## config.mk

```make
export PLATFORM = ihp-sg13g2
export DESIGN_NAME = mult_seq_param
export DESIGN_NICKNAME = d
export VERILOG_FILES = /design/src/rtl/mult_seq_pkg.sv /design/src/rtl/mult_seq_pp.sv /design/src/rtl/mult_seq_param.sv
export SDC_FILE = /design/constraint.sdc
export NUM_CORES = 2
export LEC_CHECK = 0
export ABC_AREA = 0
export BUFFER_PORTS_ARGS = -buffer_cell sg13g2_buf_1
export CORE_ASPECT_RATIO = 1.75
export CORE_UTILIZATION = 33
export CTS_CLUSTER_DIAMETER = 200
export DETAILED_ROUTE_END_ITERATION = 8
export GPL_ROUTABILITY_DRIVEN = 0
export PLACE_DENSITY = 0.52
export SYNTH_ARGS = -nofsm -noshare
export SYNTH_HDL_FRONTEND = slang
export SYNTH_SLANG_ARGS = --single-unit
```

## constraint.sdc

```tcl
create_clock -name clk -period 11.1 [get_ports clk]
set_clock_uncertainty 0.05 [all_clocks]
set_input_delay 1.665 -clock clk [delete_from_list [all_inputs] [get_ports clk]]
set_output_delay 1.665 -clock clk [all_outputs]
set_load 0.01 [all_outputs]
```

## src/rtl/mult_seq_pkg.sv

```systemverilog
// mult_seq_pkg: shared types and helpers for the sequential multiplier.
//   state_t    : controller states (IDLE, RUN, SIGN, DONE)
//   cnt_width  : width of an iteration counter that must hold 0..n
//   cond_abs   : conditional two's-complement magnitude of a w-bit value
package mult_seq_pkg;

  typedef enum logic [1:0] {IDLE, RUN, SIGN, DONE} state_t;

  // Widest operand cond_abs can handle; operands are zero-extended into it.
  localparam int ABS_MAX_W = 256;

  function automatic int cnt_width(input int n);
    return (n < 1) ? 1 : $clog2(n + 1);
  endfunction

  // Magnitude of the low w bits of v when en is set and bit w-1 is set,
  // otherwise the low w bits unchanged. |-2^(w-1)| = 2^(w-1) still fits
  // in w unsigned bits, so there is no overflow case.
  function automatic logic [ABS_MAX_W-1:0] cond_abs(
    input logic [ABS_MAX_W-1:0] v,
    input int                   w,
    input logic                 en
  );
    logic [ABS_MAX_W-1:0] mask;
    mask = {ABS_MAX_W{1'b1}} >> (ABS_MAX_W - w);
    if (en && v[w-1]) return (~v + ABS_MAX_W'(1)) & mask;
    else              return v & mask;
  endfunction

endpackage

```

## src/rtl/mult_seq_pp.sv

```systemverilog
// mult_seq_pp: one shift-add step of the sequential multiplier.
//   acc         in  2*WIDTH  running sum
//   mcand_shift in  2*WIDTH  multiplicand aligned to the current digit
//   digit       in  BPC      current multiplier digit (unsigned)
//   acc_next    out 2*WIDTH  acc + mcand_shift*digit, modulo 2^(2*WIDTH)
module mult_seq_pp #(
  parameter int WIDTH = 64,
  parameter int BPC   = 1
) (
  input  logic [2*WIDTH-1:0] acc,
  input  logic [2*WIDTH-1:0] mcand_shift,
  input  logic [BPC-1:0]     digit,
  output logic [2*WIDTH-1:0] acc_next
);

  localparam int PW = 2 * WIDTH;

  logic [PW-1:0] pp;

  always_comb begin
    pp       = mcand_shift * PW'(digit);
    acc_next = acc + pp;
  end

endmodule

```

## src/rtl/mult_seq_param.sv

```systemverilog
// mult_seq_param: iterative shift-add multiplier, WIDTH x WIDTH -> 2*WIDTH,
// retiring BPC multiplier bits per clock, runtime signed/unsigned mode,
// valid/ready on both sides with the result held until consumed.
//   clk, reset (async, active-high)
//   in_valid/in_ready, is_signed, a_in, b_in  : operand handshake
//   out_valid/out_ready, product_out          : result handshake
//   busy                                      : high outside IDLE
// Optional build macro MULT_SEQ_EARLY_EXIT_EN: leave RUN as soon as the
// remaining multiplier bits are all zero (data-dependent latency). Without
// it every product takes exactly WIDTH/BPC RUN cycles.
module mult_seq_param
  import mult_seq_pkg::*;
#(
  parameter int WIDTH = 64,
  parameter int BPC   = 1
) (
  input  logic               clk,
  input  logic               reset,
  input  logic               in_valid,
  output logic               in_ready,
  input  logic               is_signed,
  input  logic [WIDTH-1:0]   a_in,
  input  logic [WIDTH-1:0]   b_in,
  output logic               out_valid,
  input  logic               out_ready,
  output logic [2*WIDTH-1:0] product_out,
  output logic               busy
);

  localparam int N  = WIDTH / BPC;
  localparam int CW = cnt_width(N);
  localparam int PW = 2 * WIDTH;

  if (WIDTH < 2) begin : g_bad_width
    $error("mult_seq_param: WIDTH must be at least 2");
  end
  if (BPC < 1 || BPC > WIDTH || (WIDTH % BPC) != 0) begin : g_bad_bpc
    $error("mult_seq_param: BPC must divide WIDTH");
  end
  if (WIDTH > ABS_MAX_W) begin : g_too_wide
    $error("mult_seq_param: WIDTH exceeds ABS_MAX_W");
  end

  state_t          state, state_next;
  logic [CW-1:0]   cnt;
  logic [PW-1:0]   acc, acc_next, mcand_shift, product;
  logic [WIDTH-1:0] mplier, mplier_shr, a_abs, b_abs;
  logic            neg, last_iter;

  assign a_abs = WIDTH'(cond_abs(ABS_MAX_W'(a_in), WIDTH, is_signed));
  assign b_abs = WIDTH'(cond_abs(ABS_MAX_W'(b_in), WIDTH, is_signed));

  assign mplier_shr = mplier >> BPC;

`ifdef MULT_SEQ_EARLY_EXIT_EN
  // Nothing left to add once the shifted-out multiplier is zero.
  assign last_iter = (cnt == CW'(N - 1)) || (mplier_shr == '0);
`else
  assign last_iter = (cnt == CW'(N - 1));
`endif

  mult_seq_pp #(
    .WIDTH (WIDTH),
    .BPC   (BPC)
  ) u_pp (
    .acc         (acc),
    .mcand_shift (mcand_shift),
    .digit       (mplier[BPC-1:0]),
    .acc_next    (acc_next)
  );

  always_ff @(posedge clk or posedge reset) begin
    if (reset) state <= IDLE;
    else       state <= state_next;
  end

  always_comb begin
    state_next = state;
    in_ready   = 1'b0;
    out_valid  = 1'b0;
    busy       = 1'b1;
    unique case (state)
      IDLE: begin
        in_ready = 1'b1;
        busy     = 1'b0;
        if (in_valid) state_next = RUN;
      end
      RUN:  if (last_iter) state_next = SIGN;
      SIGN: state_next = DONE;
      DONE: begin
        out_valid = 1'b1;
        if (out_ready) state_next = IDLE;
      end
      default: state_next = IDLE;
    endcase
  end

  // Datapath: magnitudes are multiplied unsigned, the sign is applied once
  // in SIGN, and product stays untouched through DONE for back-pressure.
  always_ff @(posedge clk or posedge reset) begin
    if (reset) begin
      cnt         <= '0;
      acc         <= '0;
      mcand_shift <= '0;
      mplier      <= '0;
      neg         <= 1'b0;
      product     <= '0;
    end else begin
      unique case (state)
        IDLE: if (in_valid) begin
          mcand_shift <= PW'(a_abs);
          mplier      <= b_abs;
          neg         <= is_signed & (a_in[WIDTH-1] ^ b_in[WIDTH-1]);
          acc         <= '0;
          cnt         <= '0;
        end
        RUN: begin
          acc         <= acc_next;
          mcand_shift <= mcand_shift << BPC;
          mplier      <= mplier_shr;
          cnt         <= cnt + CW'(1);
        end
        SIGN:    product <= neg ? (~acc + PW'(1)) : acc;
        default: ;
      endcase
    end
  end

  assign product_out = product;

endmodule
```

==> results_dict.tcl <==
set metrics [dict create \
    gr-total-overflow 0 \
    port_buffers 263 \
    metal2_length_mm 104 \
    worstPathRequired_ns 11.26 \
    postCtsSetupBuffers 0 \
    num_vias 38400 \
    yosysSeqAreaShare_pct 32.1 \
    fin_nets 5928 \
    drtIter0Drc 2669 \
    max-slew-margin-rel_pct 77.9 \
    peakVddDrop_v 0.00427 \
    cp_max_fo 5 \
    final_common_cell "o21ai_1" \
    fin_crit_sh_pct 44.1 \
    cp-end-kind "flip-flop" \
    p_total_mw 5.19 \
    grt_usage_pct 9.24 \
    synth_seq_cells 458 \
    placed_area_um2 70200 \
    first_pass_iters 5 \
    finalSetupViolCount 0 \
    insertedDiodeCount 0 \
    synthesis.area_um2 69900 \
    hold_viol_final 0 \
    slew_violations 0 \
    crit_type "input pin to flip-flop" \
    multiInputGateArea_um2 39900 \
    grt_pass1_wl_mm 268 \
    cts_tree "done" \
    dp_hpwl_mm 146 \
    final_area_um2 73900 \
    synth_cells 5537 \
    syn_avg_cell_area_um2 12.6 \
    drive_above_1_share_pct 1.74 \
    clock_latency_ns 0.36 \
    grt_setup_unrepaired "false" \
    clock_sinks 458 \
    yosys.cell_types.count 38 \
    r2r_slack_ns 6.26 \
    dr_wl_metal3_mm 64.6 \
    hold_path.class "flip-flop to flip-flop" \
    status "finished, violations left" \
    postCtsHoldBufs 0 \
    grt_pass1_vias 36600 \
    dr_wl_metal4_mm 10.4 \
    startpoint_type "input pin" \
    cts_resized 0 \
    taps 0 \
    cts_root_buf "buf_16" \
    fanout_violations 1 \
    syn2layout_area_growth_pct 5.76 \
    die_h_um 644 \
    fmax_mhz 204 \
    vias_per_cell 6.63 \
    ys.warnings.count 1 \
    die-area_um2 246000 \
    power_leakage_nw 8750 \
    cap_violations 0 \
    io_pins 264 \
    path_clk_slew_ns 0.02 \
    wl_per_cell_um 30.8 \
    numCtsBuffers 75 \
    htreeDepth 4 \
    rows 160 \
    postRouteAntennaNets 0 \
    dpl_worst_slack_ns 5.85 \
    start_util_pct 33.2 \
    critPathArrivalTime_ns 5.05 \
    seq_area_um2 22400 \
    antenna_found_initial 0 \
    fin_setup_tns_ns 0 \
    powerDensity_nw_per_um2 70.2 \
    fp.dieW_um 383 \
    wl_mm 179 \
    tightest_slew_ns 0.555 \
    syn-num-nets 5670 \
    remaining_drc_errors 0 \
    setup_slack_ns 6.21 \
    coreArea_um2 210000 \
    violations "fanout limit" \
    fillCellCount 14200 \
    final_cell_mix "964 x o21ai_1, 905 x buf_1, 704 x nand2_1" \
    period_minus_slack_ns 4.89 \
    grt_max_degree 17 \
    cts.path.max_buffers 3 \
]
-- logic make-up after synthesis --
family,count (synthesis),synth area share [%]
AO/OA/AOI/OAI,1664,23.2
buffers and inverters,958,10.8
flip-flops,458,32.1
multiplexers,5,0.132
XOR/XNOR,464,9.64
AND/OR/NAND/NOR,1988,24.1
-- path summary, 6_finish.rpt --
check / cells past startpoint / end / startpoint
worst max-delay path: 18 / mplier[63] / b_in[0]
worst min-delay path: 2 / product_out[89] / product_out[89]
worst max register to register: 18 / product_out[126] / acc[21]
worst min register to register: 2 / product_out[89] / product_out[89]
max in group asynchronous: 11 / product_out[49] / reset
min in group asynchronous: 2 / mplier[5] / reset
-- power by group --
part	switching [mW]	internal (mW)	total [mW]
Combinational	0.625	0.355	0.981
Clock	0.565	1.07	1.65
Sequential	0.151	2.41	2.56
Total	1.34	3.84	5.19
-- worst max-delay path, stage by stage --
cell and delay [ns]:
buf_1 0.08, or4_1 0.26, nor4_2 0.24, nand4_1 0.25
nor2_2 0.13, nand4_1 0.30, nor4_2 0.19, nand3b_1 0.27
nor3_2 0.27, nand3b_1 0.30, nor4_2 0.23, nand3b_1 0.28
nor2b_2 0.11, nor2b_1 0.14, nand2b_1 0.09, o21ai_1 0.09
nand3_1 0.09, o21ai_1 0.05
-- per-stage QoR --
step           hold WS [ns]  util [%]  instances
6_report              0.225      35.2       5800
5_1_grt               0.240      35.2       5800
4_1_cts               0.228      35.2       5800
3_5_place_dp          0.224      33.4       5718
3_3_place_gp          0.220      33.4       5718
2_1_floorplan         0.218         -       5537
-- layout make-up --
type / instances / area share (%)
clock buffers: 82 / 5.03
inverters: 234 / 1.73
multi-input cells: 4121 / 54.0
flip-flops and latches: 458 / 30.4
repair buffers: 905 / 8.89
-- layer usage --
| layer | vias to the layer above | GRT usage (%) | part of all wire, % |
|---|---|---|---|
| Metal2 | 17800 | 26.0 | 58 |
| Metal3 | 1202 | 11.9 | 36 |
| Metal4 | 4 | 0.570 | 5.8 |
| Metal5 | - | 0 | 0.012 |
| Metal1 | 19500 | - | - |
-- synth_stat cells, drive strengths merged --
| cell | n | share of area (%) |
|---|---|---|
| a21o | 67 | 1.2 |
| a21oi | 220 | 2.9 |
| a221oi | 38 | 0.79 |
| a22oi | 375 | 5.8 |
| and2 | 86 | 1.1 |
| and3 | 17 | 0.31 |
| and4 | 5 | 0.10 |
| buf | 722 | 8.9 |
| dfrbpq | 458 | 32 |
| dlygate4sd2 | 2 | 0.042 |
| inv | 234 | 1.8 |
| mux2 | 5 | 0.13 |
| nand2 | 704 | 7.3 |
| nand2b | 90 | 1.2 |
| nand3 | 174 | 2.3 |
| nand3b | 20 | 0.36 |
| nand4 | 31 | 0.48 |
| nor2 | 291 | 3.0 |
| nor2b | 281 | 3.7 |
| nor3 | 85 | 1.2 |
| nor4 | 35 | 0.67 |
| o21ai | 964 | 13 |
| or2 | 126 | 1.6 |
| or3 | 24 | 0.44 |
| or4 | 19 | 0.39 |
| xnor2 | 211 | 4.4 |
| xor2 | 253 | 5.3 |
-- state kept, by name, indices dropped and copies added, names as in the netlist --
signal / count
acc: 128
mcand_shift: 128
product_out: 128
mplier: 64
cnt: 7
state: 2
neg: 1
(Power assumes the default switching activity.)
